This design was run with a modified .lib file in place of the original IHP SG13G2 PDK's. Gate delays, capacitances and power were changed (see the excerpt below), so these are not the results of the original IHP SG13G2. The PDK's .lef, .gds and wire RC files are unchanged.

**config.mk**
```make
export PLATFORM = ihp-sg13g2
export DESIGN_NAME = mux3_seq_ctrl_flat
export DESIGN_NICKNAME = d
export VERILOG_FILES = /design/src/rtl/mux3_seq_ctrl_pkg.sv /design/src/rtl/mux3_seq_ctrl_if.sv /design/src/rtl/mux3_seq_ctrl.sv /design/src/flat_wrapper.sv
export SDC_FILE = /design/constraint.sdc
export NUM_CORES = 1
export LEC_CHECK = 0
export ABC_AREA = 0
export BUFFER_PORTS_ARGS = -buffer_cell sg13g2_buf_2
export CAP_MARGIN = 20
export CORE_ASPECT_RATIO = 0.7
export CORE_MARGIN = 20
export CORE_UTILIZATION = 40
export CTS_BUF_LIST = sg13g2_buf_8 sg13g2_buf_16
export CTS_CLUSTER_DIAMETER = 80
export DETAILED_ROUTE_END_ITERATION = 8
export LIB_FILES = /design/modified/sg13g2_stdcell_typ_1p20V_25C.lib
export PLACE_DENSITY = 0.71
export REMOVE_ABC_BUFFERS = 1
export SYNTH_ARGS = -nofsm -noshare
export SYNTH_HDL_FRONTEND = slang
export SYNTH_SLANG_ARGS = --single-unit
```
**constraint.sdc**
```tcl
create_clock -name clk -period 0.8 [get_ports clk]
set_input_delay 0.04 -clock clk [delete_from_list [all_inputs] [get_ports clk]]
set_output_delay 0.04 -clock clk [all_outputs]
set_load 0.005 [all_outputs]
```
**src/rtl/mux3_seq_ctrl_pkg.sv**
```systemverilog
// Shared encodings for the operand-mux sequencer: FSM states and the mux select codes.
// The select codes are also used by the registered 3-input operand mux.
package mux3_seq_ctrl_pkg;

  localparam int CNT_W_DEF = 8;

  typedef enum logic [2:0] {
    S_IDLE,
    S_SEL_A,
    S_SEL_B,
    S_SEL_C,
    S_DRAIN,
    S_DONE
  } state_t;

  localparam logic [1:0] SEL_HOLD = 2'b00;
  localparam logic [1:0] SEL_A    = 2'b01;
  localparam logic [1:0] SEL_B    = 2'b10;
  localparam logic [1:0] SEL_C    = 2'b11;

  // True in the states that drive an operand onto the mux.
  function automatic logic is_sel_state(state_t s);
    return (s == S_SEL_A) || (s == S_SEL_B) || (s == S_SEL_C);
  endfunction

endpackage

```
**src/rtl/mux3_seq_ctrl_if.sv**
```systemverilog
// Start/busy/done handshake plus mux control between the top-level controller and the sequencer.
// master = controller side, slave = sequencer side.
interface mux3_seq_ctrl_if #(
  parameter int CNT_W = 8
);
  logic             start;
  logic             abort;
  logic [CNT_W-1:0] n_pass;
  logic [1:0]       select;
  logic             acc_en;
  logic             busy;
  logic             done;
  logic [CNT_W-1:0] pass_cnt;

  modport master (
    output start, abort, n_pass,
    input  select, acc_en, busy, done, pass_cnt
  );

  modport slave (
    input  start, abort, n_pass,
    output select, acc_en, busy, done, pass_cnt
  );
endinterface

```
**src/rtl/mux3_seq_ctrl.sv**
```systemverilog
// Runs n_pass A/B/C passes on the operand-mux select; acc_en trails select by one cycle (mux latency).
// All outputs registered; start is honoured only in IDLE, abort cancels any run without a done pulse.
module mux3_seq_ctrl
  import mux3_seq_ctrl_pkg::*;
#(
  parameter int CNT_W = CNT_W_DEF
) (
  input  logic           clk,
  input  logic           rst,
  mux3_seq_ctrl_if.slave ctrl
);

  state_t           state;
  logic [CNT_W-1:0] n_lat;
  logic [CNT_W-1:0] pcnt;
  logic [CNT_W-1:0] pcnt_inc;
  logic [1:0]       sel_q;
  logic             acc_q;
  logic             busy_q;
  logic             done_q;

  assign pcnt_inc = pcnt + CNT_W'(1);

  always_ff @(posedge clk or posedge rst) begin
    if (rst) begin
      state  <= S_IDLE;
      n_lat  <= '0;
      pcnt   <= '0;
      sel_q  <= SEL_HOLD;
      acc_q  <= 1'b0;
      busy_q <= 1'b0;
      done_q <= 1'b0;
    end else begin
      // The mux registers the operand on this edge, so its output is valid next cycle.
      acc_q <= is_sel_state(state);

      if (ctrl.abort) begin
        state  <= S_IDLE;
        sel_q  <= SEL_HOLD;
        busy_q <= 1'b0;
        done_q <= 1'b0;
      end else begin
        case (state)
          S_IDLE: begin
            if (ctrl.start) begin
              n_lat  <= ctrl.n_pass;
              pcnt   <= '0;
              busy_q <= 1'b1;
              if (ctrl.n_pass != '0) begin
                state <= S_SEL_A;
                sel_q <= SEL_A;
              end else begin
                state  <= S_DONE;
                done_q <= 1'b1;
              end
            end
          end
          S_SEL_A: begin
            state <= S_SEL_B;
            sel_q <= SEL_B;
          end
          S_SEL_B: begin
            state <= S_SEL_C;
            sel_q <= SEL_C;
          end
          S_SEL_C: begin
            pcnt <= pcnt_inc;
            if (pcnt_inc == n_lat) begin
              state <= S_DRAIN;
              sel_q <= SEL_HOLD;
            end else begin
              state <= S_SEL_A;
              sel_q <= SEL_A;
            end
          end
          S_DRAIN: begin
            state  <= S_DONE;
            done_q <= 1'b1;
          end
          S_DONE: begin
            state  <= S_IDLE;
            done_q <= 1'b0;
            busy_q <= 1'b0;
          end
          default: begin
            state  <= S_IDLE;
            sel_q  <= SEL_HOLD;
            busy_q <= 1'b0;
            done_q <= 1'b0;
          end
        endcase
      end
    end
  end

  assign ctrl.select   = sel_q;
  assign ctrl.acc_en   = acc_q;
  assign ctrl.busy     = busy_q;
  assign ctrl.done     = done_q;
  assign ctrl.pass_cnt = pcnt;

endmodule
```
**src/flat_wrapper.sv**
```systemverilog
// flat-port wrapper written by rule: the top's interface ports become plain ports
module mux3_seq_ctrl_flat import mux3_seq_ctrl_pkg::*;
#(
  parameter int CNT_W = CNT_W_DEF
)
  (clk, rst, ctrl_start, ctrl_abort, ctrl_n_pass, ctrl_select, ctrl_acc_en, ctrl_busy, ctrl_done, ctrl_pass_cnt);
  mux3_seq_ctrl_if #(.CNT_W(CNT_W)) ctrl_i ();
  input  logic clk;
  input  logic rst;
  input wire logic [$bits(ctrl_i.start)-1:0] ctrl_start;
  input wire logic [$bits(ctrl_i.abort)-1:0] ctrl_abort;
  input wire logic [$bits(ctrl_i.n_pass)-1:0] ctrl_n_pass;
  output wire logic [$bits(ctrl_i.select)-1:0] ctrl_select;
  output wire logic [$bits(ctrl_i.acc_en)-1:0] ctrl_acc_en;
  output wire logic [$bits(ctrl_i.busy)-1:0] ctrl_busy;
  output wire logic [$bits(ctrl_i.done)-1:0] ctrl_done;
  output wire logic [$bits(ctrl_i.pass_cnt)-1:0] ctrl_pass_cnt;
  assign ctrl_i.start = ctrl_start;
  assign ctrl_i.abort = ctrl_abort;
  assign ctrl_i.n_pass = ctrl_n_pass;
  assign ctrl_select = ctrl_i.select;
  assign ctrl_acc_en = ctrl_i.acc_en;
  assign ctrl_busy = ctrl_i.busy;
  assign ctrl_done = ctrl_i.done;
  assign ctrl_pass_cnt = ctrl_i.pass_cnt;
  mux3_seq_ctrl #(.CNT_W(CNT_W)) u_core (.clk(clk), .rst(rst), .ctrl(ctrl_i));
endmodule
```
**ihp-sg13g2_excerpts/config.mk**
```make
# From ihp-sg13g2/config.mk (excerpt)
# The design's config.mk overrides what is set with ?=.
export DONT_USE_CELLS += \
sg13g2_lgcp_1 \
sg13g2_sighold \
sg13g2_slgcp_1 \
sg13g2_dfrbp_2
export IO_PLACER_V ?= Metal2
export IO_PLACER_H ?= Metal3
export CORE_MARGIN ?= 17.5
export PLACE_DENSITY ?= 0.65
export MIN_ROUTING_LAYER    ?= Metal2
export MAX_ROUTING_LAYER    ?= Metal5
```
**ihp-sg13g2_excerpts/tech.lef**
```lef
# From ihp-sg13g2/lef/sg13g2_tech.lef (excerpt)
LAYER Metal1
  TYPE ROUTING ;
  DIRECTION HORIZONTAL ;
  PITCH 0.42 ;
  WIDTH 0.16 ;
END Metal1
LAYER Metal2
  TYPE ROUTING ;
  DIRECTION VERTICAL ;
  PITCH 0.48 ;
  WIDTH 0.20 ;
END Metal2
LAYER Metal3
  TYPE ROUTING ;
  DIRECTION HORIZONTAL ;
  PITCH 0.42 ;
  WIDTH 0.20 ;
END Metal3
LAYER Metal4
  TYPE ROUTING ;
  DIRECTION VERTICAL ;
  PITCH 0.48 ;
  WIDTH 0.20 ;
END Metal4
LAYER Metal5
  TYPE ROUTING ;
  DIRECTION HORIZONTAL ;
  PITCH 0.42 ;
  WIDTH 0.20 ;
END Metal5
# From ihp-sg13g2/lef/sg13g2_stdcell.lef (excerpt)
SITE CoreSite
  CLASS CORE ;
  SIZE 0.48 BY 3.78 ;
END CoreSite
```
**ihp-sg13g2_excerpts/setRC.tcl**
```tcl
# From ihp-sg13g2/setRC.tcl (excerpt)
# kohm/um and pF/um, for estimates until the routed wires are extracted.
set_layer_rc -layer Metal2 -resistance 2.53519E-03 -capacitance 1.69121E-04
set_layer_rc -layer Metal3 -resistance 1.54329E-03 -capacitance 1.82832E-04
set_layer_rc -layer Metal4 -resistance 6.31424E-04 -capacitance 1.66454E-04
set_layer_rc -layer Metal5 -resistance 6.84051E-04 -capacitance 8.57431E-05
set_wire_rc -signal -resistance 2.07259E-03 -capacitance 1.73072E-04
set_wire_rc -clock -resistance 2.48603E-03 -capacitance 1.44812E-04
```
**ihp-sg13g2_excerpts/modified/cells.lib**
```liberty
/* modified .lib: these are not the original PDK's values */
/* An excerpt, not the whole library; the values are the modified ones that the flow read. Cells:
   for some kinds of gate, the type with the most total area after synthesis of run 1. Some cells of
   the worst setup path after synthesis of run 1 are included. Delay tables are given for some arcs
   of that path, cut to the rows and columns near its slews and loads. Where several tables fit an
   arc's edges, the slowest sets its delay; tables that set no delay on this path are left out.
   Further tables are examples, with their first few index points only. Everything else is left out.
   */
/* /design/modified/sg13g2_stdcell_typ_1p20V_25C.lib (modified) */
library (sg13g2_stdcell_typ_1p20V_25C) {
  delay_model : table_lookup;
  capacitive_load_unit (1,pf);
  leakage_power_unit : "1pW";
  time_unit : "1ns";
  voltage_unit : "1V";
  nom_voltage : 1.2;
  power_lut_template (POWER_7x7ds1) {
    variable_1 : input_transition_time;
    variable_2 : total_output_net_capacitance;
  }
  lu_table_template (TIMING_DELAY_7x7ds1) {
    variable_1 : input_net_transition;
    variable_2 : total_output_net_capacitance;
  }
  power_lut_template (passive_POWER_7x1ds1) {
    variable_1 : input_transition_time;
  }
  cell (sg13g2_a21oi_1) {
    area : 9.072;
    cell_leakage_power : 147.675;
    pin (Y) {
      direction : "output";
      function : "!((A1*A2)+B1)";
    }
    pin (A1) {
      direction : "input";
      capacitance : 0.00400851;
      rise_capacitance : 0.00397127;
      fall_capacitance : 0.00404575;
    }
    pin (A2) {
      direction : "input";
      capacitance : 0.00405582;
      rise_capacitance : 0.00411744;
      fall_capacitance : 0.0039942;
    }
    pin (B1) {
      direction : "input";
      capacitance : 0.00382813;
      rise_capacitance : 0.0039219;
      fall_capacitance : 0.00373436;
    }
  }
  cell (sg13g2_a221oi_1) {
    area : 14.5152;
    pin (Y) {
      direction : "output";
      function : "!((A1*A2)+(B1*B2)+C1)";
      timing () {
        related_pin : "B2";
        timing_sense : negative_unate;
        timing_type : combinational;
        when : "(A1 * !A2 * B1 * !C1)";
        cell_fall (TIMING_DELAY_7x7ds1) {
          index_1 ("0.0966, 0.174");
          index_2 ("0.001, 0.0234");
          values ( \
            "0.0568048, 0.129305", \
            "0.0713017, 0.152455" \
          );
        }
      }
    }
    pin (A1) {
      direction : "input";
      capacitance : 0.00394551;
      rise_capacitance : 0.00391186;
      fall_capacitance : 0.00397916;
    }
    pin (A2) {
      direction : "input";
      capacitance : 0.00399329;
      rise_capacitance : 0.00405751;
      fall_capacitance : 0.00392907;
    }
    pin (B1) {
      direction : "input";
      capacitance : 0.00388962;
      rise_capacitance : 0.00387856;
      fall_capacitance : 0.00390069;
    }
    pin (B2) {
      direction : "input";
      capacitance : 0.00401738;
      rise_capacitance : 0.00410338;
      fall_capacitance : 0.0039314;
    }
    pin (C1) {
      direction : "input";
      capacitance : 0.00379835;
      rise_capacitance : 0.00390138;
      fall_capacitance : 0.00369531;
    }
  }
  cell (sg13g2_and2_1) {
    area : 9.072;
    cell_leakage_power : 261.459;
    pin (X) {
      direction : "output";
      function : "(A*B)";
      timing () {
        related_pin : "A";
        timing_sense : positive_unate;
        timing_type : combinational;
        cell_rise (TIMING_DELAY_7x7ds1) {
          index_1 ("0.0186, 0.0966");
          index_2 ("0.001, 0.0234");
          values ( \
            "0.0358006, 0.0729443", \
            "0.0531831, 0.0908523" \
          );
        }
      }
    }
    pin (A) {
      direction : "input";
      capacitance : 0.00315277;
      rise_capacitance : 0.00315502;
      fall_capacitance : 0.00315052;
    }
    pin (B) {
      direction : "input";
      capacitance : 0.00314479;
      rise_capacitance : 0.00321098;
      fall_capacitance : 0.0030786;
    }
  }
  cell (sg13g2_buf_8) {
    area : 23.5872;
    cell_leakage_power : 1503.14;
    pin (X) {
      direction : "output";
      function : "A";
      timing () {
        related_pin : "A";
        timing_sense : positive_unate;
        timing_type : combinational;
        cell_rise (TIMING_DELAY_7x7ds1) {
          index_1 ("0.0186, 0.0966, 0.174");
          index_2 ("0.001, 0.1872");
          values ( \
            "0.0463724, 0.10683", \
            "0.0777532, 0.139187", \
            "0.0981691, 0.161232" \
          );
        }
      }
    }
    pin (A) {
      direction : "input";
      capacitance : 0.0107072;
      rise_capacitance : 0.0108861;
      fall_capacitance : 0.0105284;
    }
  }
  cell (sg13g2_dfrbpq_1) {
    area : 48.9888;
    cell_leakage_power : 724.933;
    pin (Q) {
      direction : "output";
      function : "IQ";
      timing () {
        related_pin : "CLK";
        timing_sense : non_unate;
        timing_type : rising_edge;
        cell_rise (TIMING_DELAY_7x7ds1) {
          index_1 ("0.0186, 0.0966");
          index_2 ("0.001, 0.0234, 0.039");
          values ( \
            "0.106292, 0.150658, 0.180113", \
            "0.13184, 0.176597, 0.206131" \
          );
        }
      }
    }
    pin (CLK) {
      direction : "input";
      capacitance : 0.00310204;
      rise_capacitance : 0.00332567;
      fall_capacitance : 0.00284114;
      internal_power () {
        rise_power (passive_POWER_7x1ds1) {
          index_1 ("0.0186, 0.0966");
          values ( \
            "0.00607574, 0.00586328" \
          );
        }
      }
    }
    pin (D) {
      direction : "input";
      capacitance : 0.00158997;
      rise_capacitance : 0.00157867;
      fall_capacitance : 0.00160129;
    }
    pin (RESET_B) {
      direction : "input";
      capacitance : 0.00569706;
      rise_capacitance : 0.00570818;
      fall_capacitance : 0.00568779;
    }
    ff (IQ,IQN) {
      clear : "RESET_B'";
      clocked_on : "CLK";
      next_state : "D";
    }
  }
  cell (sg13g2_inv_1) {
    area : 5.4432;
    cell_leakage_power : 73.7137;
    pin (Y) {
      direction : "output";
      function : "!(A)";
      timing () {
        related_pin : "A";
        timing_sense : negative_unate;
        timing_type : combinational;
        cell_rise (TIMING_DELAY_7x7ds1) {
          index_1 ("0.0186, 0.0966, 0.174");
          index_2 ("0.001, 0.0234");
          values ( \
            "0.0168631, 0.0696155", \
            "0.0326634, 0.104451", \
            "0.0405566, 0.132045" \
          );
        }
      }
    }
    pin (A) {
      direction : "input";
      capacitance : 0.0029248;
      rise_capacitance : 0.00297758;
      fall_capacitance : 0.00287202;
    }
  }
  cell (sg13g2_mux2_1) {
    area : 18.144;
    cell_leakage_power : 482.824;
    pin (X) {
      direction : "output";
      function : "(!S*A0)+(S*A1)";
      timing () {
        related_pin : "A0";
        timing_sense : positive_unate;
        timing_type : combinational;
        cell_rise (TIMING_DELAY_7x7ds1) {
          index_1 ("0.0186, 0.0966");
          index_2 ("0.001, 0.0234, 0.039");
          values ( \
            "0.0451022, 0.0854183, 0.11076", \
            "0.0653764, 0.105882, 0.131279" \
          );
        }
      }
      internal_power () {
        related_pin : "S";
        rise_power (POWER_7x7ds1) {
          index_1 ("0.0186, 0.0966");
          index_2 ("0.001, 0.0234, 0.039");
          values ( \
            "0.00535529, 0.00557985, 0.00559607", \
            "0.0053014, 0.00551457, 0.00554903" \
          );
        }
      }
    }
    pin (A0) {
      direction : "input";
      capacitance : 0.00286397;
      rise_capacitance : 0.0029077;
      fall_capacitance : 0.00282022;
    }
    pin (A1) {
      direction : "input";
      capacitance : 0.00297115;
      rise_capacitance : 0.00301471;
      fall_capacitance : 0.00292759;
    }
    pin (S) {
      direction : "input";
      capacitance : 0.00520182;
      rise_capacitance : 0.00524949;
      fall_capacitance : 0.00515415;
    }
  }
  cell (sg13g2_nand2_1) {
    area : 7.2576;
    cell_leakage_power : 129.181;
    pin (Y) {
      direction : "output";
      function : "!(A*B)";
      timing () {
        related_pin : "A";
        timing_sense : negative_unate;
        timing_type : combinational;
        cell_rise (TIMING_DELAY_7x7ds1) {
          index_1 ("0.0186, 0.0966, 0.174");
          index_2 ("0.001, 0.0234, 0.039");
          values ( \
            "0.013858, 0.0529848, 0.0793586", \
            "0.0266604, 0.0790029, 0.106318", \
            "0.0330494, 0.0996179, 0.130195" \
          );
        }
      }
    }
    pin (A) {
      direction : "input";
      capacitance : 0.00271277;
      rise_capacitance : 0.00275198;
      fall_capacitance : 0.00267357;
    }
    pin (B) {
      direction : "input";
      capacitance : 0.00279943;
      rise_capacitance : 0.00291027;
      fall_capacitance : 0.00268859;
    }
  }
  cell (sg13g2_nor4_1) {
    area : 10.8864;
    cell_leakage_power : 116.721;
    pin (Y) {
      direction : "output";
      function : "!(A+B+C+D)";
      timing () {
        related_pin : "A";
        timing_sense : negative_unate;
        timing_type : combinational;
        cell_rise (TIMING_DELAY_7x7ds1) {
          index_1 ("0.0186, 0.0966, 0.174");
          index_2 ("0.001, 0.0234, 0.039");
          values ( \
            "0.092696, 0.306082, 0.452776", \
            "0.112929, 0.326938, 0.474004", \
            "0.12641, 0.342386, 0.489742" \
          );
        }
      }
    }
    pin (A) {
      direction : "input";
      capacitance : 0.0035841;
      rise_capacitance : 0.00354288;
      fall_capacitance : 0.00362531;
    }
    pin (B) {
      direction : "input";
      capacitance : 0.0036036;
      rise_capacitance : 0.00359264;
      fall_capacitance : 0.00361454;
    }
    pin (C) {
      direction : "input";
      capacitance : 0.0035668;
      rise_capacitance : 0.0035834;
      fall_capacitance : 0.00355018;
    }
    pin (D) {
      direction : "input";
      capacitance : 0.00339911;
      rise_capacitance : 0.00350935;
      fall_capacitance : 0.00328888;
    }
  }
  cell (sg13g2_o21ai_1) {
    area : 9.072;
    cell_leakage_power : 141.837;
    pin (Y) {
      direction : "output";
      function : "!((A1+A2)*B1)";
      timing () {
        related_pin : "A1";
        timing_sense : negative_unate;
        timing_type : combinational;
        cell_rise (TIMING_DELAY_7x7ds1) {
          index_1 ("0.0186, 0.0966, 0.174");
          index_2 ("0.001, 0.0234, 0.039");
          values ( \
            "0.0541416, 0.181138, 0.268097", \
            "0.0772321, 0.207386, 0.294574", \
            "0.092246, 0.22985, 0.317357" \
          );
        }
      }
      internal_power () {
        related_pin : "B1";
        rise_power (POWER_7x7ds1) {
          index_1 ("0.0186, 0.0966");
          index_2 ("0.001, 0.0234, 0.039");
          values ( \
            "0.00101842, 0.00132726, 0.00132267", \
            "0.000926194, 0.00118532, 0.00120876" \
          );
        }
      }
    }
    pin (A1) {
      direction : "input";
      capacitance : 0.00357384;
      rise_capacitance : 0.00367203;
      fall_capacitance : 0.00347566;
    }
    pin (A2) {
      direction : "input";
      capacitance : 0.00354104;
      rise_capacitance : 0.00373919;
      fall_capacitance : 0.00334288;
    }
    pin (B1) {
      direction : "input";
      capacitance : 0.00340221;
      rise_capacitance : 0.0034976;
      fall_capacitance : 0.00330682;
    }
  }
  cell (sg13g2_or2_1) {
    area : 9.072;
    cell_leakage_power : 133.278;
    pin (X) {
      direction : "output";
      function : "(A+B)";
      timing () {
        related_pin : "A";
        timing_sense : positive_unate;
        timing_type : combinational;
        cell_rise (TIMING_DELAY_7x7ds1) {
          index_1 ("0.0186, 0.0966");
          index_2 ("0.001, 0.0234");
          values ( \
            "0.0310017, 0.0672876", \
            "0.0514417, 0.0880154" \
          );
        }
      }
    }
    pin (A) {
      direction : "input";
      capacitance : 0.00286375;
      rise_capacitance : 0.00285279;
      fall_capacitance : 0.0028747;
    }
    pin (B) {
      direction : "input";
      capacitance : 0.00266466;
      rise_capacitance : 0.00272479;
      fall_capacitance : 0.00260451;
    }
  }
  cell (sg13g2_xor2_1) {
    area : 14.5152;
    cell_leakage_power : 347.456;
    pin (X) {
      direction : "output";
      function : "(A^B)";
      timing () {
        related_pin : "A";
        timing_sense : positive_unate;
        timing_type : combinational;
        when : "!B";
        cell_rise (TIMING_DELAY_7x7ds1) {
          index_1 ("0.0186, 0.0966");
          index_2 ("0.001, 0.0234, 0.039");
          values ( \
            "0.0531582, 0.152174, 0.219107", \
            "0.0804395, 0.178953, 0.246053" \
          );
        }
      }
    }
    pin (A) {
      direction : "input";
      capacitance : 0.00764121;
      rise_capacitance : 0.00773215;
      fall_capacitance : 0.00755025;
    }
    pin (B) {
      direction : "input";
      capacitance : 0.00683036;
      rise_capacitance : 0.0069383;
      fall_capacitance : 0.00672242;
    }
  }
}
```
Results with the modified .lib:
### Cells and area after synthesis of run 1, for the excerpt's cell types

Cells by type
* dfrbpq_1: number 24, area of all instances 1175.7 um2
* mux2_1: number 11, area of all instances 199.6 um2
* o21ai_1: number 15, area of all instances 136.1 um2
* nor4_1: number 12, area of all instances 130.6 um2
* nand2_1: number 12, area of all instances 87.1 um2
* a21oi_1: number 7, area of all instances 63.5 um2
* xor2_1: number 4, area of all instances 58.1 um2
* buf_8: number 2, area of all instances 47.2 um2
* or2_1: number 4, area of all instances 36.3 um2
* and2_1: number 3, area of all instances 27.2 um2
* inv_1: number 5, area of all instances 27.2 um2
* a221oi_1: number 1, area of all instances 14.5 um2
* other types (16): number 49, area of all instances 475.3 um2
* all cells: number 149, area of all instances 2478.4 um2

### Cell delays on the worst setup path before layout of run 1

Ideal clock, no wire load.

* path type: reg2reg
* clock arrival at the launching flip-flop: 0.0000 ns

Arc by arc
* dfrbpq_1: pins CLK -> Q, edge in and out rise -> rise, slew at the input 0.0000 ns, load capacitance 0.0226 pF, arc delay 0.1430 ns, arrival at the output 0.1430 ns
* xor2_1: pins A -> X, edge in and out rise -> rise, slew at the input 0.0682 ns, load capacitance 0.0283 pF, arc delay 0.1902 ns, arrival at the output 0.3332 ns
* nor4_1: pins B -> Y, edge in and out rise -> fall, slew at the input 0.1916 ns, load capacitance 0.0036 pF, arc delay 0.0767 ns, arrival at the output 0.4099 ns
* nor4_1: pins A -> Y, edge in and out fall -> rise, slew at the input 0.0493 ns, load capacitance 0.0041 pF, arc delay 0.1302 ns, arrival at the output 0.5402 ns
* a221oi_1: pins B2 -> Y, edge in and out rise -> fall, slew at the input 0.1068 ns, load capacitance 0.0061 pF, arc delay 0.0755 ns, arrival at the output 0.6156 ns
* nor2_1: pins B -> Y, edge in and out fall -> rise, slew at the input 0.0607 ns, load capacitance 0.0057 pF, arc delay 0.0616 ns, arrival at the output 0.6773 ns
* or2_1: pins A -> X, edge in and out rise -> rise, slew at the input 0.0580 ns, load capacitance 0.0016 pF, arc delay 0.0423 ns, arrival at the output 0.7195 ns

* arrival: 0.7195 ns
* data required time: 0.7234 ns
* slack: 0.0038 ns

Results with the modified .lib:
==> results.md, run 1 <==
* Status: complete, but fails checks
* Violated checks: negative setup slack
* Pins Over Slew Limit at 0
* Die ar. at 0.0142 sq mm
* Worst vdd ir at 8770 uV
* First-pass GRT wire length at 7900 microns
* Pwr Density at 916 mW/mm^2
* 1st-pass router iterations at 4
* Critical Path Source Type: flip-flop
* Final total power at 2.81 mW
* Final hold viol count at 0
* Grt total ovfl at 0
* Slew @ Worst Pin at 0.255 ns
* Area grow syn2layout at 23.6%
* CTS Root Cell: buf_8
* Die X at 134 microns
* Initial antenna violation count at 0
* Clock sink count at 24
* Number of antenna repair diodes at 0
* Placer congestion estimate at 0.506
* IO Count at 25
* Row count at 16
* Via Count at 1270
* Remaining DRCs at 0
* Max-Cap Viols at 0
* Nets at 213
* Clock transition at path regs at 0.02 ns
* Post-synthesis cell count at 149
* Floorplan core area at 0.00566 sq mm
* 1st-iter DRT viols at 75
* Synthesis-stage register bit count at 24
* Initial Util at 43.8%
* Avg Cell Area, Syn at 16.6 sq um
* Tap cells at 0
* Post-Layout Cell Count at 199
* Synthesized area at 0.00248 sq mm
* CTS Hold Buffers Added at 0
* Wirelength per Cell at 25.6 microns
* Setup Skew at 0.00174 ns
* Vias/cell at 6.38
* Setup ws final at -0.00922 ns
* Sequential share of the synthesized area at 47.4%
* Crit path DAT at 0.85 ns
* Ys Warns at 1
* TritonCTS clock tree: done
* Dpl cells at 189
* Rel. slew slack at 89.8%
* Leakage at 249 nW
* Predominant post-synthesis flop cell: dfrbpq_1
* Crit path required time at 0.84 ns
* Post-route ant nets at 0
* Setup violators final at 2
* PortBufs at 24
* Post-place setup slack at -0.0626 ns
* Post-DP HPWL at 3910 microns
* Worst-path maximum fanout at 8
* GRT Metal4 Usage at 0%
* Ratio of cells with drive above 1 in the final layout at 27.1%
* Worst setup path class: reg2reg
* Metal2 usage at 13.0%
* Tcrit/Tclk final at 101%
* Metal3 Use GR at 8.08%
* Die H at 106 microns
* Area post-placement at 0.00278 sq mm
* Max-fanout violation count at 0
* Htree depth at 2
* GRT busiest layer: Metal2
* Setup TNS at -0.0135 ns
* CP Capture Type: flip-flop
* Min-delay worst type: in2reg
* WHS at 0.0536 ns
* Longest Clk Path Bufs at 2
* Unique masters post-synth at 28
* Final wirelength at 5090 microns
* Post-layout util at 54.1%
* Crit path time final at 0.809 ns
* Vias in the first global route at 1232
* Worst skew pair latency at 0.12 ns
* Fmax at 1240 MHz
* RSZ-0062 raised after global routing: yes
* Cts bufs inserted at 5
* Final Instance Area at 0.00306 sq mm
* Largest net degree at the start of global routing at 9
* All-Layer GR Usage at 5.10%
-- cell usage after synthesis (2+ instances only) --
| cell | number | area (sq um) |
|---|---|---|
| mux2_1 | 11 | 200 |
| and2_1 | 3 | 27.2 |
| buf_8 | 2 | 47.2 |
| nand3_1 | 7 | 63.5 |
| a22oi_1 | 2 | 21.7 |
| or2_1 | 4 | 36.3 |
| nor4_1 | 12 | 131 |
| nor3_1 | 4 | 36.3 |
| xor2_1 | 4 | 58.1 |
| and3_1 | 2 | 25.4 |
| dfrbpq_1 | 24 | 1180 |
| nand2b_1 | 5 | 45.4 |
| inv_1 | 5 | 27.2 |
| a21o_1 | 3 | 38.1 |
| a21oi_1 | 7 | 63.5 |
| nor2_1 | 12 | 87.1 |
| buf_2 | 3 | 27.2 |
| o21ai_1 | 15 | 136 |
| nor2b_1 | 4 | 36.3 |
| nand2_1 | 12 | 87.1 |
-- placed cells by master, fill, tap and decap left out, types with 4 or more instances in the layout --
cell,instances
dfrbpq_2,6
buf_2,28
nor2_1,12
nor4_2,8
inv_1,5
nor2b_1,4
or2_1,4
mux2_1,11
nand2b_1,5
dfrbpq_1,18
nand3_1,7
buf_8,6
o21ai_1,15
a21oi_1,7
xor2_1,4
nor4_1,4
nand2_1,10
nor3_1,4
buf_1,20
-- routing by layer --
layer	vias up	share of wire [%]	wire length, microns
Metal5	-	0	0
Metal4	0	2.3	119
Metal3	21	47	2370
Metal2	596	51	2600
Metal1	653	-	-
-- cell families after synthesis --
group / count (synthesis) / share of synthesized area [%]
buf+inv: 10 / 4.10
compound gates: 28 / 11.1
simple gates: 71 / 26.4
mux: 11 / 8.05
xor+xnor: 5 / 2.93
flops: 24 / 47.4
-- state kept, by name (all words and copies together) (netlist names) --
signal / flops
u_core.ctrl.done: 1
u_core.ctrl.select: 2
u_core.state: 3
u_core.ctrl.busy: 1
u_core.n_lat: 8
u_core.ctrl.pass_cnt: 8
u_core.ctrl.acc_en: 1
-- power by group --
part           internal [mW]  switching, mW
Clock                  0.259          0.324
Sequential              1.16          0.250
Combinational          0.320          0.498
Total                   1.74           1.07
-- layout make-up --
cell class              count  area, sq um
fillers                   310         2600
multi-input cells         115         1300
flip-flops and latches     24         1190
repair buffers             50          437
clock buffers               5          118
inverters                   5         27.2
-- path summary, 6_finish.rpt --
path / start / end / slack, ns / cells after the start
max: u_core.ctrl.pass_cnt[5]$_DFFE_PP0P_ / u_core.state[0]$_DFFE_PP0P_ / -0.009 / 7
min: ctrl_n_pass[3] / u_core.n_lat[3]$_DFFE_PP0P_ / 0.05 / 2
max reg2reg: u_core.ctrl.pass_cnt[5]$_DFFE_PP0P_ / u_core.state[0]$_DFFE_PP0P_ / -0.009 / 7
min reg2reg: u_core.ctrl.done$_DFFE_PP0P_ / u_core.ctrl.done$_DFFE_PP0P_ / 0.20 / 2
max in group asynchronous: rst / u_core.n_lat[0]$_DFFE_PP0P_ / 0.41 / 3
min in group asynchronous: rst / u_core.ctrl.done$_DFFE_PP0P_ / 0.14 / 2
-- worst max-delay path, cell delays in order, from the launching register on --
cell,delay [ns]
dfrbpq_2,0.13
xor2_1,0.12
buf_8,0.10
nor4_2,0.03
nor4_1,0.14
a221oi_1,0.09
nor2_1,0.08
or2_1,0.05
-- repair_timing --
| action | 4_1_cts | 5_1_grt |
|---|---|---|
| setup buffers | 3 | 2 |
| gates cloned | 0 | 0 |
| pin swaps | 9 | 14 |
| gates resized for setup | 11 | 7 |
| endpoints found under the setup margin | 3 | 17 |
Note: power is estimated with default switching activity, not from simulation.
==> run 2: changes to the inputs <==
--- a/config.mk
+++ b/config.mk
@@ -6,7 +6,7 @@
 export NUM_CORES = 1
 export LEC_CHECK = 0
 export ABC_AREA = 0
-export BUFFER_PORTS_ARGS = -buffer_cell sg13g2_buf_2
+export BUFFER_PORTS_ARGS = -buffer_cell sg13g2_buf_1
 export CAP_MARGIN = 20
 export CORE_ASPECT_RATIO = 0.7
 export CORE_MARGIN = 20
@@ -14,6 +14,7 @@
 export CTS_BUF_LIST = sg13g2_buf_8 sg13g2_buf_16
 export CTS_CLUSTER_DIAMETER = 80
 export DETAILED_ROUTE_END_ITERATION = 8
+export HOLD_SLACK_MARGIN = 0.15
 export LIB_FILES = /design/modified/sg13g2_stdcell_typ_1p20V_25C.lib
 export PLACE_DENSITY = 0.71
 export REMOVE_ABC_BUFFERS = 1
Results with the modified .lib:
==> run 2 against run 1 <==
  * The run still ends with negative setup slack unresolved
  * First-iteration DRC count grew 16%
  * Largest power group unchanged
  * Hold slack gained 0.12 ns
  * Critical path depth is the same
  * Sequential power is essentially flat
  * Highest routed layer unchanged
  * Non-clock buffer count grew 8
  * Utilization grew 1.9 points
  * Die area is the same
  * Design area grew 3.5%
  * Worst setup slack lost 0.045 ns
  * Via count grew 4.2%
==> results.md, run 2 (synthesis results as in run 1) <==
* Placer congestion estimate at 0.505 (about the same)
* Flop pwr share at 49.4% (-0.7 points)
* Area grow syn2layout at 28.0%
* Die H at 106 microns (unchanged)
* Most frequent cells in the layout: buf_1 (42), dfrbpq_1 (19), o21ai_1 (15), nand2_1 (12)
* First-pass GRT wire length at 8650 microns (+9.6%)
* Final total power at 2.83 mW (+0.87%)
* RSZ-0062 raised after global routing: yes
* Hold Path Origin: ctrl_abort
* Largest net degree at the start of global routing at 9 (unchanged)
* Post-route ant nets at 0 (unchanged)
* All-Layer GR Usage at 5.53% (+0.44 points)
* Longest Clk Path Bufs at 2 (unchanged)
* Worst-path maximum fanout at 8 (unchanged)
* 1st-pass router iterations at 4 (unchanged)
* Setup Skew at 0.00111 ns (-0.000632 ns)
* Vias in the first global route at 1335 (+8.4%)
* Grt total ovfl at 0 (unchanged)
* Hold Path Depth at 5 (+3)
* Switching Share at 38.4% (+0.23 points)
* Psw at 1.09 mW (+1.5%)
* WHS at 0.171 ns (+0.117 ns)
* Crit path DAT at 0.90 ns (+0.05 ns)
* Worst vdd ir at 5170 uV (-41%)
* Final hold viol count at 0 (unchanged)
* Rel. slew slack at 90.4% (+0.52 points)
* Power share of the clock group at 20.7% (about the same)
* PortBufs at 24 (unchanged)
* CP Capture Type: flip-flop
* Commonest non-fill, non-tap cell in the layout: buf_1
* Slew @ Worst Pin at 0.242 ns (-0.0130 ns)
* Initial Util at 43.8% (unchanged)
* Tap cells at 0 (unchanged)
* Tcrit/Tclk final at 107% (+5.6 points)
* CP max-delay cell: a221oi_1
* Crit path largest cell delay at 0.17 ns (+0.03 ns)
* Fmax at 1170 MHz (-5.2%)
* FF-to-FF End: u_core.state[0]$_DFFE_PP0P_
* Comb pwr share at 29.9% (+0.8 points)
* Die ar. at 0.0142 sq mm (unchanged)
* Vias/cell at 6.39 (+0.15%)
* TritonCTS clock tree: done
* Ratio of cells with drive above 1 in the final layout at 15.0% (-12 points)
* Post-DP HPWL at 4120 microns (+5.4%)
* Critical path cell sequence: xor2_1, buf_8, nor4_2, nor4_2, a221oi_1, nor2_2, or2_1
* Most common cell on crit path: nor4_2
* Clock sink count at 24 (unchanged)
* Crit path required time at 0.84 ns (about the same)
* Floorplan core area at 0.00566 sq mm (unchanged)
* P_int at 1.75 mW (+0.50%)
* Status: complete, but fails checks
* Row count at 16 (unchanged)
* Initial antenna violation count at 0 (unchanged)
* Htree depth at 2 (unchanged)
* Max-fanout violation count at 0 (unchanged)
* Reg-to-reg setup timing slack at -0.05 ns (-0.04 ns)
* CTS Root Cell: buf_8
* Violated checks: negative setup slack
* Hold endpoint: u_core.state[1]$_DFFE_PP0P_
* Via Count at 1323 (+4.2%)
* Number of antenna repair diodes at 0 (unchanged)
* IO Count at 25 (unchanged)
* Setup TNS at -0.140 ns (-0.127 ns)
* Worst skew pair latency at 0.12 ns (about the same)
* Worst R2R Path Depth at 7 (unchanged)
* Worst setup path class: reg2reg
* Leakage at 244 nW (-2.2%)
* Clock transition at path regs at 0.02 ns (about the same)
* Critical Path Source Type: flip-flop
* Max-Cap Viols at 0 (unchanged)
* Setup violators final at 3 (+1)
* Cts bufs inserted at 5 (unchanged)
* Final wirelength at 5420 microns (+6.4%)
* Die X at 134 microns (unchanged)
* 1st-iter DRT viols at 87 (+16%)
* Wirelength per Cell at 26.2 microns (+2.3%)
* Min-delay worst type: in2reg
* Remaining DRCs at 0 (unchanged)
* Setup ws final at -0.0539 ns (-0.0446 ns)
* Pwr Density at 893 mW/mm^2 (-2.5%)
* Nets at 221 (+3.8%)
* Pins Over Slew Limit at 0 (unchanged)
* Crit Reg-Reg Startpoint: u_core.ctrl.pass_cnt[5]$_DFFE_PP0P_
* Crit path time final at 0.854 ns (+0.0446 ns)
[run 2: changes by cell type in the layout (fill, tap and decap cells not counted), sizes merged]
| cell | previous run | this run |
|---|---|---|
| dlygate4sd3 | 0 | 9 |
| buf | 55 | 54 |
[run 2: power groups by stage]
stage	registers (mW)	clock network, mW	logic (mW)
6_report	1.40	0.585	0.847
5_1_grt	1.43	0.639	0.935
4_1_cts	1.39	0.596	0.802
3_5_place_dp	1.40	0	0.708
3_3_place_gp	1.37	0	0.667
2_1_floorplan	1.36	0	0.459
[run 2: stage by stage]
| stage | std cells | utilization, % | setup WS [ns] | cell area, sq um |
|---|---|---|---|---|
| 6_report | 207 | 56.0 | -0.0539 | 3170 |
| 5_1_grt | 207 | 56.0 | -0.0722 | 3170 |
| 4_1_cts | 205 | 55.4 | -0.00158 | 3140 |
| 3_5_place_dp | 189 | 48.4 | -0.0360 | 2740 |
| 3_3_place_gp | 189 | 48.4 | 0.0101 | 2740 |
| 2_1_floorplan | 144 | - | 0.00382 | 2400 |
[run 2: cell type report]
class                      instances  area (sq um)
clock buffer                       5           118
fill                             307          2490
inverter                           5          27.2
multi-input combinational        115          1310
sequential                        24          1180
timing repair buffer              58           535
[run 2: how the worst max path moves through the flow]
stage | start | to | slack, ns | cells past startpoint
finish | u_core.ctrl.pass_cnt[5]$_DFFE_PP0P_ | u_core.state[0]$_DFFE_PP0P_ | -0.05 | 7
global route | u_core.ctrl.pass_cnt[3]$_DFFE_PP0P_ | u_core.state[0]$_DFFE_PP0P_ | -0.07 | 6
CTS | u_core.n_lat[5]$_DFFE_PP0P_ | u_core.state[0]$_DFFE_PP0P_ | -0.002 | 7
detailed placement | u_core.ctrl.pass_cnt[5]$_DFFE_PP0P_ | u_core.state[0]$_DFFE_PP0P_ | -0.04 | 7
global placement | u_core.ctrl.pass_cnt[5]$_DFFE_PP0P_ | u_core.ctrl.select[0]$_DFFE_PP0P_ | 0.01 | 7
floorplan | u_core.ctrl.pass_cnt[5]$_DFFE_PP0P_ | u_core.state[0]$_DFFE_PP0P_ | 0.004 | 6
[run 2: metal layers]
metal   vias up  GRT usage [%]  routed length (microns)
Metal1      673              -                        -
Metal2      620           14.4                     2930
Metal3       30           8.56                     2420
Metal4        0              0                       67
Metal5        -              0                        0
[run 2: timing repair]
| action | in CTS | in global routing |
|---|---|---|
| endpoints found under the setup margin | 3 | 4 |
| gates resized for setup | 14 | 5 |
| pin swaps | 12 | 9 |
| setup buffers | 2 | 2 |
| hold endpoints to repair | 9 | 0 |
| hold buffers | 9 | 0 |
[run 2: worst max-delay path, delay by kind of cell, from the launching register on]
family	cells	cell delay, ns
and+or+nand+nor	4	0.31
AOI/OAI and AO/OA	1	0.17
DFF	1	0.13
xor gates and xnor gates	1	0.09
buffers and inverters	1	0.09
==> run 3: changes to the inputs <==
--- a/config.mk
+++ b/config.mk
@@ -16,7 +16,6 @@
 export DETAILED_ROUTE_END_ITERATION = 8
 export HOLD_SLACK_MARGIN = 0.15
 export LIB_FILES = /design/modified/sg13g2_stdcell_typ_1p20V_25C.lib
-export PLACE_DENSITY = 0.71
 export REMOVE_ABC_BUFFERS = 1
 export SYNTH_ARGS = -nofsm -noshare
 export SYNTH_HDL_FRONTEND = slang
Results with the modified .lib:
==> run 3 against run 2 <==
  * The flow still finishes with violations (negative setup slack)
  * Via count decreased by 4.6%
  * Hold slack got worse by 0.012 ns
  * Die area unchanged
  * First-iteration DRC count decreased by 10%
  * Clock-buffer cell count unchanged
  * Total power decreased by 1.1%
  * Worst setup slack improved by 0.045 ns
  * Non-clock buffer count decreased by 2
  * Clock power about the same
  * Clock skew about the same
  * Critical path depth unchanged
  * Critical endpoint is now u_core.ctrl.select[0]$_DFFE_PP0P_
==> results.md, run 3 (synthesis results as in run 1) <==
* Status: complete, but fails checks
* Violated checks: negative setup slack
* Setup ws final at -0.00880 ns (+0.0451 ns)
* Longest Clk Path Bufs at 2 (unchanged)
* 1st-iter DRT viols at 78 (-10%)
* Worst vdd ir at 5490 uV (+6.2%)
* RSZ-0062 raised after global routing: yes
* CTS Root Cell: buf_8
* First-pass GRT wire length at 8180 microns (-5.5%)
* Setup violators final at 2 (-1)
* Dpl cells at 188 (-0.53%)
* Crit path time final at 0.809 ns (-0.0451 ns)
* Placer congestion estimate at 0.511 (+1.0%)
* CP Capture Type: flip-flop
* Post-DP HPWL at 3920 microns (-5.0%)
* Flop pwr share at 49.5% (about the same)
* IO Count at 25 (unchanged)
* Psw at 1.06 mW (-2.8%)
* Final hold viol count at 0 (unchanged)
* Via Count at 1262 (-4.6%)
* WHS at 0.159 ns (-0.0118 ns)
* Remaining DRCs at 0 (unchanged)
* Tap cells at 0 (unchanged)
* Leakage at 243 nW (-0.33%)
* Post-Layout Cell Count at 205 (-0.97%)
* Area post-placement at 0.00273 sq mm (-0.27%)
* Crit path largest cell delay at 0.14 ns (-0.03 ns)
* Vias in the first global route at 1296 (-2.9%)
* 1st-pass router iterations at 4 (unchanged)
* Crit path required time at 0.84 ns (about the same)
* CP top delay family: simple AND/OR/NAND/NOR gates
* Die X at 134 microns (unchanged)
* Setup Skew at 0.00102 ns (-0.0000913 ns)
* Switching Share at 37.7% (-0.67 points)
* Worst skew pair latency at 0.12 ns (about the same)
* Worst path bufs/invs at 1 (unchanged)
* Most frequent cells in the layout: buf_1 (41), dfrbpq_1 (20), o21ai_1 (15), nor2_1 (12), nand2_1 (12)
* Critical Path Source Type: flip-flop
* Final wirelength at 5140 microns (-5.1%)
* Rel. slew slack at 90.8% (+0.43 points)
* Number of antenna repair diodes at 0 (unchanged)
* Tcrit/Tclk final at 101% (-5.6 points)
* Wirelength per Cell at 25.1 microns (-4.2%)
* P_int at 1.75 mW (about the same)
* Max-Cap Viols at 0 (unchanged)
* Crit path DAT at 0.85 ns (-0.05 ns)
* Floorplan core area at 0.00566 sq mm (unchanged)
* Commonest non-fill, non-tap cell in the layout: buf_1
* Worst-path maximum fanout at 8 (unchanged)
* Initial Util at 43.8% (unchanged)
* Most common cell on crit path: nor4_2
* Area grow syn2layout at 26.8%
* Comb pwr share at 29.6% (-0.3 points)
* Post-route ant nets at 0 (unchanged)
* Ratio of cells with drive above 1 in the final layout at 14.1% (-0.83 points)
* Worst setup path class: reg2reg
* Die ar. at 0.0142 sq mm (unchanged)
* CP max-delay cell: a221oi_1
* Slew @ Worst Pin at 0.231 ns (-0.0108 ns)
* Final total power at 2.80 mW (-1.1%)
* All-Layer GR Usage at 5.17% (-0.36 points)
* Pins Over Slew Limit at 0 (unchanged)
* Clock transition at path regs at 0.02 ns (about the same)
* Final Instance Area at 0.00314 sq mm (-0.92%)
* Fmax at 1240 MHz (+5.6%)
* Vias/cell at 6.16 (-3.7%)
* Largest net degree at the start of global routing at 9 (unchanged)
* TritonCTS clock tree: done
* Max-fanout violation count at 0 (unchanged)
* Grt total ovfl at 0 (unchanged)
* Min-delay worst type: in2reg
* PortBufs at 24 (unchanged)
* Critical path cell sequence: xor2_1, buf_8, nor4_2, nor4_2, a221oi_1, nor2_1, or2_1
* Clock sink count at 24 (unchanged)
* Setup TNS at -0.0172 ns (+0.123 ns)
* Die H at 106 microns (unchanged)
* Power share of the clock group at 20.8% (about the same)
* Pwr Density at 892 mW/mm^2 (-0.15%)
* Row count at 16 (unchanged)
* Filler cells at 318 (+3.6%)
* Cts bufs inserted at 5 (unchanged)
* Htree depth at 2 (unchanged)
* Nets at 219 (-0.90%)
* Initial antenna violation count at 0 (unchanged)
==> run 3: path summary, 6_finish.rpt <==
kind                                               from                                  end  slack [ns]  cells after the start
setup / recovery            u_core.n_lat[5]$_DFFE_PP0P_    u_core.ctrl.select[0]$_DFFE_PP0P_      -0.009                      7
hold / removal                               ctrl_abort          u_core.state[1]$_DFFE_PP0P_        0.16                      5
setup reg to reg            u_core.n_lat[5]$_DFFE_PP0P_    u_core.ctrl.select[0]$_DFFE_PP0P_      -0.009                      7
hold reg to reg            u_core.ctrl.busy$_DFFE_PP0P_         u_core.ctrl.busy$_DFFE_PP0P_        0.21                      2
max in group asynchronous                           rst  u_core.ctrl.pass_cnt[4]$_DFFE_PP0P_        0.43                      3
min in group asynchronous                           rst          u_core.n_lat[2]$_DFFE_PP0P_        0.19                      2
==> run 3: repair_timing <==
item | in CTS | in global routing
pin swaps | 11 | 5
setup buffers | 3 | 1
hold endpoints to repair | 8 | 0
hold buffers | 8 | 0
gates resized for setup | 12 | 3
endpoints found under the setup margin | 3 | 4
==> run 3: final cells by class <==
class                           count  area [sq um]  area share [%]
Sequential cell                    24          1180            37.6
Clock buffer                        5           118            3.75
Inverter                            5          27.2           0.866
Timing Repair Buffer               56           512            16.3
Multi-Input combinational cell    115          1300            41.5
==> run 3: layer usage <==
layer | up-vias | wire length [microns] | global-route usage [%]
Metal1 | 665 | - | -
Metal5 | - | 0 | 0
Metal3 | 18 | 2410 | 8.59
Metal4 | 0 | 57 | 0
Metal2 | 579 | 2670 | 12.6
==> run 3: through the flow <==
step | util (%) | worst slack [ns]
floorplan | - | 0.00382
detailed placement | 48.2 | -0.0779
finish | 55.5 | -0.00880
CTS | 55.1 | -0.00696
global route | 55.5 | -0.0719
global placement | 48.2 | -0.0189
==> run 3: tightest hold or removal path: stages <==
cell,delay [ns]
buf_1,0.05
nor2_1,0.04
buf_1,0.07
nand2_1,0.03
inv_1,0.02
==> run 3: power groups by stage <==
stage	combinational (mW)	clock (mW)	sequential [mW]
finish	0.830	0.584	1.39
global route	0.923	0.638	1.42
CTS	0.823	0.598	1.39
detailed placement	0.693	0	1.39
global placement	0.661	0	1.38
floorplan	0.459	0	1.36
